**config.mk**
```make
export PLATFORM = asap7
export DESIGN_NAME = fetch_pc_gen
export DESIGN_NICKNAME = d
export VERILOG_FILES = /design/src/rtl/fetch_pc_gen_pkg.sv /design/src/rtl/fetch_pc_gen.sv
export SDC_FILE = /design/constraint.sdc
export NUM_CORES = 1
export LEC_CHECK = 0
export BUFFER_PORTS_ARGS = -buffer_cell BUFx2_ASAP7_75t_R
export CAP_MARGIN = 20
export CELL_PAD_IN_SITES_DETAIL_PLACEMENT = 1
export CELL_PAD_IN_SITES_GLOBAL_PLACEMENT = 1
export CORE_ASPECT_RATIO = 1.25
export CORE_UTILIZATION = 42
export CORNER = BC
export CTS_CLUSTER_SIZE = 14
export DETAILED_ROUTE_END_ITERATION = 16
export HOLD_SLACK_MARGIN = 6.0
export PLACE_DENSITY = 0.91
export REMOVE_ABC_BUFFERS = 1
export SYNTH_ARGS = -nofsm -noshare
export SYNTH_HDL_FRONTEND = slang
export SYNTH_SLANG_ARGS = --single-unit
export TNS_END_PERCENT = 1
```
**constraint.sdc**
```tcl
# times in ps, capacitances in fF
create_clock -name clock_in -period 540 [get_ports clock_in]
set_input_delay 54 -clock clock_in [delete_from_list [all_inputs] [get_ports clock_in]]
set_output_delay 54 -clock clock_in [all_outputs]
set_load 10 [all_outputs]
```
**src/rtl/fetch_pc_gen_pkg.sv**
```systemverilog
// Shared IFU definitions: fetch FSM state encoding, reset PC default,
// instruction width, branch opcode and the hold-register layout.
package fetch_pc_gen_pkg;

    localparam int INS_W = 32;

    localparam logic [31:0] RESET_PC_DEFAULT = 32'h0000_0000;

    localparam logic [2:0] ST_IDLE  = 3'd0;
    localparam logic [2:0] ST_REQ   = 3'd1;
    localparam logic [2:0] ST_WAIT  = 3'd2;
    localparam logic [2:0] ST_HOLD  = 3'd3;
    localparam logic [2:0] ST_DRAIN = 3'd4;

    // Major opcode field ins[6:2] of conditional branches.
    localparam logic [4:0] BRANCH_OPCODE = 5'b11000;

    typedef enum logic [2:0] {
        IDLE  = ST_IDLE,
        REQ   = ST_REQ,
        WAIT  = ST_WAIT,
        HOLD  = ST_HOLD,
        DRAIN = ST_DRAIN
    } fetch_state_e;

    typedef struct packed {
        logic [INS_W-1:0] ins;
        logic [31:0]      pc;
        logic             pred_taken;
    } hold_entry_t;

    function automatic logic [31:0] align_word(input logic [31:0] addr);
        return {addr[31:2], 2'b00};
    endfunction

endpackage

```
**src/rtl/fetch_pc_gen.sv**
```systemverilog
// Fetch PC generator and instruction-memory sequencer.
// Holds the fetch PC, issues one memory request at a time, steers the next
// PC from the external predictor and presents each fetched instruction to
// decode over valid/ready. Execute redirects override everything.
//
// Ports:
//   clock_in, reset_in            clock, async active-high reset
//   imem_req_*                    request channel (valid/ready/addr)
//   imem_rsp_*                    in-order response (valid/data)
//   pred_ins_data_out/pc_addr_out instruction and PC offered to predictor
//   pred_taken_in/pred_pc_in      predictor decision and target
//   redirect_valid_in/pc_in       execute-stage redirect
//   dec_*                         instruction handoff to decode
//
// state | meaning
// IDLE  | just out of reset, no request yet
// REQ   | request for pc presented to memory
// WAIT  | request accepted, waiting for its response
// HOLD  | instruction captured, offered to decode
// DRAIN | waiting for a response made stale by a redirect, then discard
import fetch_pc_gen_pkg::*;

module fetch_pc_gen #(
    parameter logic [31:0] RESET_PC = RESET_PC_DEFAULT
) (
    input  logic             clock_in,
    input  logic             reset_in,
    output logic             imem_req_valid_out,
    input  logic             imem_req_ready_in,
    output logic [31:0]      imem_req_addr_out,
    input  logic             imem_rsp_valid_in,
    input  logic [INS_W-1:0] imem_rsp_data_in,
    output logic [INS_W-1:0] pred_ins_data_out,
    output logic [31:0]      pred_pc_addr_out,
    input  logic             pred_taken_in,
    input  logic [31:0]      pred_pc_in,
    input  logic             redirect_valid_in,
    input  logic [31:0]      redirect_pc_in,
    output logic             dec_valid_out,
    input  logic             dec_ready_in,
    output logic [INS_W-1:0] dec_ins_out,
    output logic [31:0]      dec_pc_out,
    output logic             dec_pred_taken_out
);

    fetch_state_e state_q, state_d;
    logic [31:0]  pc_q, pc_d;
    logic         req_valid_q, req_valid_d;
    logic         dec_valid_q, dec_valid_d;
    hold_entry_t  hold_q, hold_d;

    logic         req_fire;
    logic [31:0]  next_pc;

    // req_valid_q is high exactly while in REQ.
    assign req_fire = req_valid_q & imem_req_ready_in;
    assign next_pc  = pred_taken_in ? align_word(pred_pc_in) : pc_q + 32'd4;

    always_comb begin
        state_d = state_q;
        pc_d    = pc_q;
        hold_d  = hold_q;

        if (redirect_valid_in) begin
            pc_d = align_word(redirect_pc_in);
        end

        case (state_q)
            IDLE: state_d = REQ;
            REQ: begin
                // An accepted request under a redirect still returns data
                // that must be thrown away.
                if (req_fire) begin
                    state_d = redirect_valid_in ? DRAIN : WAIT;
                end
            end
            WAIT: begin
                if (redirect_valid_in) begin
                    state_d = imem_rsp_valid_in ? REQ : DRAIN;
                end else if (imem_rsp_valid_in) begin
                    hold_d.ins        = imem_rsp_data_in;
                    hold_d.pc         = pc_q;
                    hold_d.pred_taken = pred_taken_in;
                    pc_d              = next_pc;
                    state_d           = HOLD;
                end
            end
            HOLD: begin
                if (redirect_valid_in || dec_ready_in) begin
                    state_d = REQ;
                end
            end
            DRAIN: begin
                if (imem_rsp_valid_in) begin
                    state_d = REQ;
                end
            end
            default: state_d = IDLE;
        endcase

        req_valid_d = (state_d == REQ);
        dec_valid_d = (state_d == HOLD);
    end

    always_ff @(posedge clock_in or posedge reset_in) begin
        if (reset_in) begin
            state_q     <= IDLE;
            pc_q        <= RESET_PC;
            req_valid_q <= 1'b0;
            dec_valid_q <= 1'b0;
            hold_q      <= '0;
        end else begin
            state_q     <= state_d;
            pc_q        <= pc_d;
            req_valid_q <= req_valid_d;
            dec_valid_q <= dec_valid_d;
            hold_q      <= hold_d;
        end
    end

    assign imem_req_valid_out = req_valid_q;
    assign imem_req_addr_out  = pc_q;
    assign pred_ins_data_out  = imem_rsp_data_in;
    assign pred_pc_addr_out   = pc_q;
    assign dec_valid_out      = dec_valid_q;
    assign dec_ins_out        = hold_q.ins;
    assign dec_pc_out         = hold_q.pc;
    assign dec_pred_taken_out = hold_q.pred_taken;

endmodule
```
Word-level counts from Yosys, hierarchy flattened. Cells that the tools add are included.

Logic and storage cells: 32. Register bits: 102. Input bits: 103. Output and inout port bits: 163.

Bitwise gates (word level): 2. Equality and inequality tests: 6. Reductions and logical operators: 3. Multiplexer cells: 13. Add/sub/neg operators: 1.

Operators with widths (number): 32-bit 2-to-1 mux (5); 32-bit by 3-bit adder with 32-bit output, second input constant (1); 3-bit 2-to-1 mux (7); 3-bit case mux with 5 select lines (1); 3-bit by 2-bit equality test with 1-bit output, second input constant (3); 3-bit by 1-bit equality test with 1-bit output, second input constant (2); 3-bit equality test, second input constant (1); 3-bit zero test (1); 3-bit AND reduction (1); 1-bit AND (1); 1-bit logical OR (1); 1-bit NOT (1).

Longest topological paths before layout. Gate-level depths: netlist of run 1.

Word-level depth: 5. Depth in mapped cells: 8. Mapped depth without buffers: 5.

Worst setup path before layout of run 1. OpenSTA, ideal clock, no wires.

Path kind: in2reg. Start: in imem_rsp_valid_in. End: reg hold_q (netlist bit dec_pc_out[16]). Stages on the path: 8. Buffers on the path: 4. Setup slack: 311.2 ps. Arrival: 214.0 ps. Data required time: 525.2 ps. Setup time: 14.8 ps. Cell sequence: BUFx2 > NAND2x1 > OR4x1 > BUFx2 > BUFx2 > BUFx2 > NAND2x1 > OA21x2.

Longest elaborated chain between the ends: 1.

RTL lines: from (decl) (RTL line fetch_pc_gen.sv:31) `input logic imem_rsp_valid_in,`; 3-bit AND reduction (no source line); to (signal assigned) (RTL line fetch_pc_gen.sv:117) `hold_q <= hold_d;`; to (decl) (RTL line fetch_pc_gen.sv:50) `hold_entry_t hold_q, hold_d;`.

Every way passes these cells. A chain may end at the register's enable or synchronous reset.

Worst setup path in the final report of run 1.
Start: reg state_q[2]. End: reg hold_q (netlist bit dec_pc_out[6]).

Longest elaborated chain between the ends: 2.

RTL lines: from (decl) (RTL line fetch_pc_gen.sv:46) `fetch_state_e state_q, state_d;`; from (signal assigned) (RTL line fetch_pc_gen.sv:113) `state_q <= state_d;`; 3-bit by 2-bit equality test with 1-bit output (RTL line fetch_pc_gen.sv:68) `case (state_q)`; 3-bit AND reduction (no source line).

Every way passes these cells.

==> out/metrics.csv, run 1 <==
stage,metric,value,unit
clock_network,post-CTS sizing,0,
finish,ratio of cells with drive above 1 in the final layout,47.5,%
finish,final net count,1059,
critical_path,Arrival @ worst endpoint,344,ps
yosys,cell accounting for the most synthesized area,DFFASRHQNx1,
critical_path,kind of critical path,flip-flop to flip-flop,
power_and_ir_drop,internal power,636,uW
sta,final count of pins violating max slew,0,
sta,Setup-failing EPs final,0,
route,Detailed Route WL,2370,um
grt,Tot GR Track Use,10.3,%
sta,post-layout min period,307,ps
yosys,#FFs+latches synth,102,
route,Residual DRC,0,
yosys,"Top FF cell, synth",DFFASRHQNx1,
yosys,synthesized cell area,88.7,um^2
grt,largest net degree at the start of global routing,66,
grt,first-pass GRT wire length,3670,um
yosys,top cell type's share of synthesized area,43.6,%
finish,fillers,1582,
clock_network,Worst-Skew Late Latency,52,ps
yosys,synth cell count leaders,"INVx1, BUFx2, DFFASRHQNx1, OA21x2, NAND2x1",
power_and_ir_drop,P_sw,625,uW
power_and_ir_drop,pwr/cell area,11400,nW/um^2
critical_path,Crit. End Element,flip-flop,
clock_network,Post-CTS Setup Inserts,0,
placed_design,port bufs,261,
die,FP Rows,59,
clock_network,clock-pin slew on the worst setup and hold paths,25,ps
power_and_ir_drop,peak supply drop,3.06,mV
grt,gr ovfl total,0,
route,DRT iter0 DRCs,160,
sta,RSZ-0062 raised after global routing,false,
die,starting density of the core,43.0,%
route,via count,7132,
clock_network,H-tree Lvls,3,
clock_network,worst-case clock buffer depth,2,
finish,ANT cells,0,
yosys,Synth Instances,687,
power_and_ir_drop,Sw Ratio,49.5,%
sta,Slew @ Worst Pin,223,ps
finish,Area growth syn-to-layout,24.2,%
min_path,min-delay worst type,primary input to flip-flop,
clock_network,Root Buffer Master,BUFx4,
die,Core ar.,206,um^2
yosys,leading post-synthesis cells by cell area,"DFFASRHQNx1, OA21x2, BUFx2",
status,outcome,"finished, final reports clean",
die,die height,18.2,um
clock_network,TritonCTS clock tree,done,
clock_network,clock sinks,102,
die,die area,274,um^2
power_and_ir_drop,Gate power share,54.0,%
die,I/O pins,266,
clock_network,"Hold-fix buffers, CTS",0,
power_and_ir_drop,clock group share of total power,13.4,%
die,Die W,15.0,um
yosys,Synth async-reset ratio,100,%
yosys,most frequent cell after synthesis,INVx1,
power_and_ir_drop,Leak,0.0570,uW
route,Routed wire per std cell,2.20,um
run,max cap viols,0,
finish,Final Non-Filler Cells,1079,
yosys,sequential fraction of the synthesis area,43.6,%
grt,number of global-route vias before repair,6997,
route,first drt pass iteration count,4,
critical_path,crit path launch type,flip-flop,
sta,fmax,3.26,GHz
critical_path,WP data required,577,ps
sta,Fin. Hold Viols,0,
yosys,"Avg Cell Area, Syn",0.129,um^2
clock_network,clock buffer count from CTS,9,
route,Antenna Nets Post-Route,0,
yosys,YS warnings,1,
placed_design,routability cong.,0.552,
sta,Slew headroom,30.2,%
route,Via density,6.61,
sta,Final TNS setup,0,ps
power_and_ir_drop,sequential share of power,32.6,%
placed_design,Cells after DPL,1063,
sta,Tcrit/Tclk final,56.8,%
sta,Clock Skew,5.04,ps
yosys,Synth cell types,36,
placed_design,DP Wirelength,1780,um
critical_path,largest fanout on the critical path,65,
## power by group through the flow
stage	Sequential, uW	Clock [uW]	Combinational (uW)
global placement	417	0	676
detailed placement	419	0	683
floorplan	414	0	519
finish	411	170	681
global route	416	178	702
CTS	411	172	684
## stage by stage
stage	hold WS (ps)	total power (uW)	area, um^2	worst slack, ps	util, %
5_1_grt	9.10	1300	110	223	53.4
4_1_cts	10.3	1270	110	238	53.4
6_report	11.8	1260	110	233	53.4
3_5_place_dp	40.3	1100	108	213	52.3
2_1_floorplan	38.7	933	85.1	132	-
3_3_place_gp	40.4	1090	108	214	52.3
## critical path, cell delays in order (launching register included)
cell,delay [ps]
DFFASRHQNx1,61
INVx1,22
OR4x2,104
BUFx6f,49
NAND2x1,15
OA21x2,17
## path summary, 6_finish.rpt
path	start	end	slack (ps)	cells after the start
setup / recovery	state_q[2]	dec_pc_out[6]	233	5
hold / removal	redirect_pc_in[5]	imem_req_addr_out[5]	12	3
setup reg to reg	state_q[2]	dec_pc_out[6]	233	5
hold reg to reg	imem_req_addr_out[1]	imem_req_addr_out[1]	41	1
max in group asynchronous	reset_in	dec_ins_out[23]	387	3
min in group asynchronous	reset_in	dec_ins_out[18]	29	2
## final cells by class
cell class | count | area (um^2) | share of cell area (%)
tie cells | 102 | 4.46 | 4.05
flip-flops and latches | 102 | 38.7 | 35.1
repair buffers | 264 | 19.4 | 17.6
clock buffers | 10 | 1.09 | 0.992
inverters | 110 | 4.84 | 4.39
well taps | 118 | 3.44 | 3.12
multi-input cells | 367 | 37.2 | 33.8
clock inverters | 6 | 1.08 | 0.979
## cells in the final DEF (no fill, tap or decap), types with 26 or more instances in the layout
master and n:
NAND2x1 47, DFFASRHQNx1 102, INVx1 108, OR3x1 26
AO21x1 38, OA21x2 88, TIEHIx1 102, OR2x2 42
BUFx2 261
## registers in the layout, indices dropped and copies added (netlist names)
name                cells
dec_ins_out            32
dec_pc_out             32
imem_req_addr_out      32
state_q                 3
dec_pred_taken_out      1
dec_valid_out           1
imem_req_valid_out      1
## metal layers
layer / vias up / track usage, % / share of wire (%) / routed length, um
M7: - / 0 / 0 / 0
M6: 0 / 0 / 0 / 0
M5: 2 / 4.47 / 6.4 / 152
M4: 155 / 3.11 / 8.9 / 210
M3: 469 / 21.0 / 49 / 1160
M2: 3905 / 21.9 / 36 / 848
M1: 2601 / - / - / -
## cells by family (layout without fill, tap and decap cells)
family          count (synthesis)  count (layout)  share of synthesized area (%)
buf+inv                       217             390                           14.4
xor+xnor                       11              11                           2.02
simple gates                  179             179                           18.4
other cells                     1             102                         0.0493
compound gates                177             177                           21.5
flops                         102             102                           43.6
Power figures use the tool's default switching activity.
==> run 2: changes to the inputs <==
--- a/config.mk
+++ b/config.mk
@@ -10,12 +10,12 @@
 export CELL_PAD_IN_SITES_DETAIL_PLACEMENT = 1
 export CELL_PAD_IN_SITES_GLOBAL_PLACEMENT = 1
 export CORE_ASPECT_RATIO = 1.25
-export CORE_UTILIZATION = 42
+export CORE_UTILIZATION = 35
 export CORNER = BC
 export CTS_CLUSTER_SIZE = 14
 export DETAILED_ROUTE_END_ITERATION = 16
 export HOLD_SLACK_MARGIN = 6.0
-export PLACE_DENSITY = 0.91
+export PLACE_DENSITY = 0.81
 export REMOVE_ABC_BUFFERS = 1
 export SYNTH_ARGS = -nofsm -noshare
 export SYNTH_HDL_FRONTEND = slang
==> constraint.sdc (replaced) <==
# times in ps, capacitances in fF
create_clock -name clock_in -period 270 [get_ports clock_in]
set_input_delay 27 -clock clock_in [delete_from_list [all_inputs] [get_ports clock_in]]
set_output_delay 27 -clock clock_in [all_outputs]
set_load 10 [all_outputs]
==> run 2 against run 1 <==
First-iteration DRC count down 17%. Wire length up 8.0%. Clock skew shrank 0.55 ps. Register-to-register slack got worse by 220 ps. Combinational power grew 110%. Global-route usage down 0.75 points. Clock-buffer cell count grew 1. Final cell count rose by 12%. Critical endpoint is now imem_req_addr_out[28]. Largest cell class unchanged. Largest power group unchanged.
==> out/metrics.csv, run 2 (synthesis results as in run 1) <==
stage,metric,value,unit,change
sta,Slew @ Worst Pin,107,ps,-116 ps
die,FP Rows,65,,+10%
grt,Tot GR Track Use,9.55,%,-0.75 points
placed_design,DP Wirelength,1840,um,+2.9%
run,max cap viols,0,,unchanged
finish,ANT cells,0,,unchanged
min_path,min-delay worst type,primary input to flip-flop,,
power_and_ir_drop,peak supply drop,4.17,mV,+36%
sta,Fin. Hold Viols,0,,unchanged
critical_path,WP data required,310,ps,-267 ps
grt,number of global-route vias before repair,7277,,+4.0%
critical_path,Reg2Reg Setup Slack,15,ps,-218 ps
finish,most frequent cells in the layout,"BUFx2, INVx1, DFFASRHQNx1, TIEHIx1, OA21x2",,
die,I/O pins,266,,unchanged
route,Via density,6.31,,-4.6%
route,Antenna Nets Post-Route,0,,unchanged
sta,final count of pins violating max slew,0,,unchanged
placed_design,Cells after DPL,1092,,+2.7%
min_path,Worst Hold End,imem_req_addr_out[7],,
finish,Area growth syn-to-layout,34.2,%,
sta,worst setup margin,14.9,ps,-218 ps
clock_network,H-tree Lvls,3,,unchanged
critical_path,"Critical Path, Cell by Cell",OR5x1 -> OR3x1 -> OR4x1 -> XNOR2x1 -> OA222x2 -> BUFx2,,
critical_path,max incr delay on CP,55,ps,-48 ps
critical_path,CP bufs+invs,1,,-1
clock_network,worst-case clock buffer depth,2,,unchanged
route,via count,7598,,+6.5%
route,Detailed Route WL,2560,um,+8.0%
sta,Slew headroom,66.5,%,+36 points
critical_path,Crit. End Element,flip-flop,,
route,first drt pass iteration count,2,,-2
die,die height,19.8,um,+8.5%
die,die area,321,um^2,+17%
critical_path,reg-to-reg critical path endpoint,imem_req_addr_out[28],,
die,Core ar.,249,um^2,+21%
route,M2 WL,947,um,+12%
finish,ratio of cells with drive above 1 in the final layout,53.0,%,+5.6 points
route,Routed wire per std cell,2.12,um,-3.3%
clock_network,Post-CTS Setup Inserts,0,,unchanged
route,DRT iter0 DRCs,133,,-17%
clock_network,clock-pin slew on the worst setup and hold paths,23,ps,-2 ps
power_and_ir_drop,pwr/cell area,21700,nW/um^2,+90%
sta,Tcrit/Tclk final,94.5,%,+38 points
sta,post-layout min period,255,ps,-51.6 ps
power_and_ir_drop,Leak,0.0635,uW,+11%
finish,final net count,1173,,+11%
clock_network,"Hold-fix buffers, CTS",95,,+95
clock_network,TritonCTS clock tree,done,,
grt,largest net degree at the start of global routing,45,,-32%
sta,RSZ-0062 raised after global routing,false,,
route,Residual DRC,0,,unchanged
min_path,WHS Path Cells,4,,+1
route,WL M4,258,um,+23%
placed_design,port bufs,261,,unchanged
finish,Final Non-Filler Cells,1205,,+12%
finish,"commonest non-fill, non-tap cell in the layout",BUFx2,,
sta,fmax,3.92,GHz,+20%
critical_path,Arrival @ worst endpoint,295,ps,-49 ps
critical_path,kind of critical path,flip-flop to flip-flop,,
critical_path,critical path's slowest cell,DFFASRHQNx1,,
critical_path,largest fanout on the critical path,8,,-88%
sta,Setup-failing EPs final,0,,unchanged
die,starting density of the core,35.6,%,-7.4 points
critical_path,R2R depth,6,,+1
placed_design,post-place setup slack,29.7,ps,-184 ps
clock_network,post-CTS sizing,0,,unchanged
status,outcome,"finished, final reports clean",,
critical_path,Worst R2R Start,imem_req_addr_out[5],,
critical_path,crit path launch type,flip-flop,,
route,M3 wire length,1210,um,+4.7%
critical_path,cell family with most CP delay,simple AND/OR/NAND/NOR gates,,
grt,gr ovfl total,0,,unchanged
min_path,beginning of the worst hold path,redirect_pc_in[7],,
route,highest metal used,M5,,
placed_design,routability cong.,0.536,,-3.0%
die,Die W,16.2,um,+8.3%
clock_network,Worst-Skew Late Latency,52,ps,about the same
sta,Clock Skew,4.49,ps,-0.551 ps
clock_network,Root Buffer Master,BUFx4,,
grt,first-pass GRT wire length,3900,um,+6.3%
clock_network,clock buffer count from CTS,9,,unchanged
clock_network,clock sinks,102,,unchanged
-- run 2: layout make-up --
| type | count | area [um^2] |
|---|---|---|
| fillers | 1796 | 130 |
| multi-input cells | 367 | 37.2 |
| well taps | 130 | 3.79 |
| clock buffers | 11 | 1.39 |
| repair buffers | 378 | 28.2 |
| tie cells | 102 | 4.46 |
| inverters | 110 | 4.84 |
| flip-flops and latches | 102 | 38.7 |
| clock inverters | 5 | 0.481 |
-- run 2: report_power, final --
part	internal, uW	switching [uW]	leakage [uW]
Sequential	718	95.4	0.0120
Combinational	470	949	0.0500
Clock	144	212	0.00152
-- run 2: worst max path at each step --
stage	endpoint	slack (ps)	start	depth (start not counted)
after CTS	imem_req_addr_out[28]	14	imem_req_addr_out[5]	6
after detailed placement	imem_req_addr_out[28]	30	imem_req_addr_out[5]	5
final	imem_req_addr_out[28]	15	imem_req_addr_out[5]	6
after global routing	imem_req_addr_out[28]	7	imem_req_addr_out[5]	6
after floorplan	imem_req_addr_out[16]	-138	state_q[0]	4
after global placement	imem_req_addr_out[28]	32	imem_req_addr_out[5]	5
-- run 2: through the flow --
stage                     hold WS, ps  utilization, %  instance area, um^2  setup TNS, ps  power, uW
after global routing             6.11            47.8                  119              0       2660
after global placement           40.2            44.2                  110              0       2200
after detailed placement         41.7            44.2                  110              0       2210
final                            10.5            47.8                  119              0       2590
after floorplan                  22.3               -                 85.1          -8851       1870
after CTS                        6.96            47.7                  119              0       2600
-- run 2: per-layer routing --
metal	vias to the layer above	GRT usage (%)
M1	2829	-
M2	4126	20.9
M3	504	19.3
M4	139	3.45
M5	0	3.10
M6	0	0
M7	-	0
-- run 2: worst register-to-register path, stage delays in order (launching register included) --
cell and delay, ps:
DFFASRHQNx1 55, OR5x1 52, OR3x1 48, OR4x1 40, XNOR2x1 11, OA222x2 25, BUFx2 13
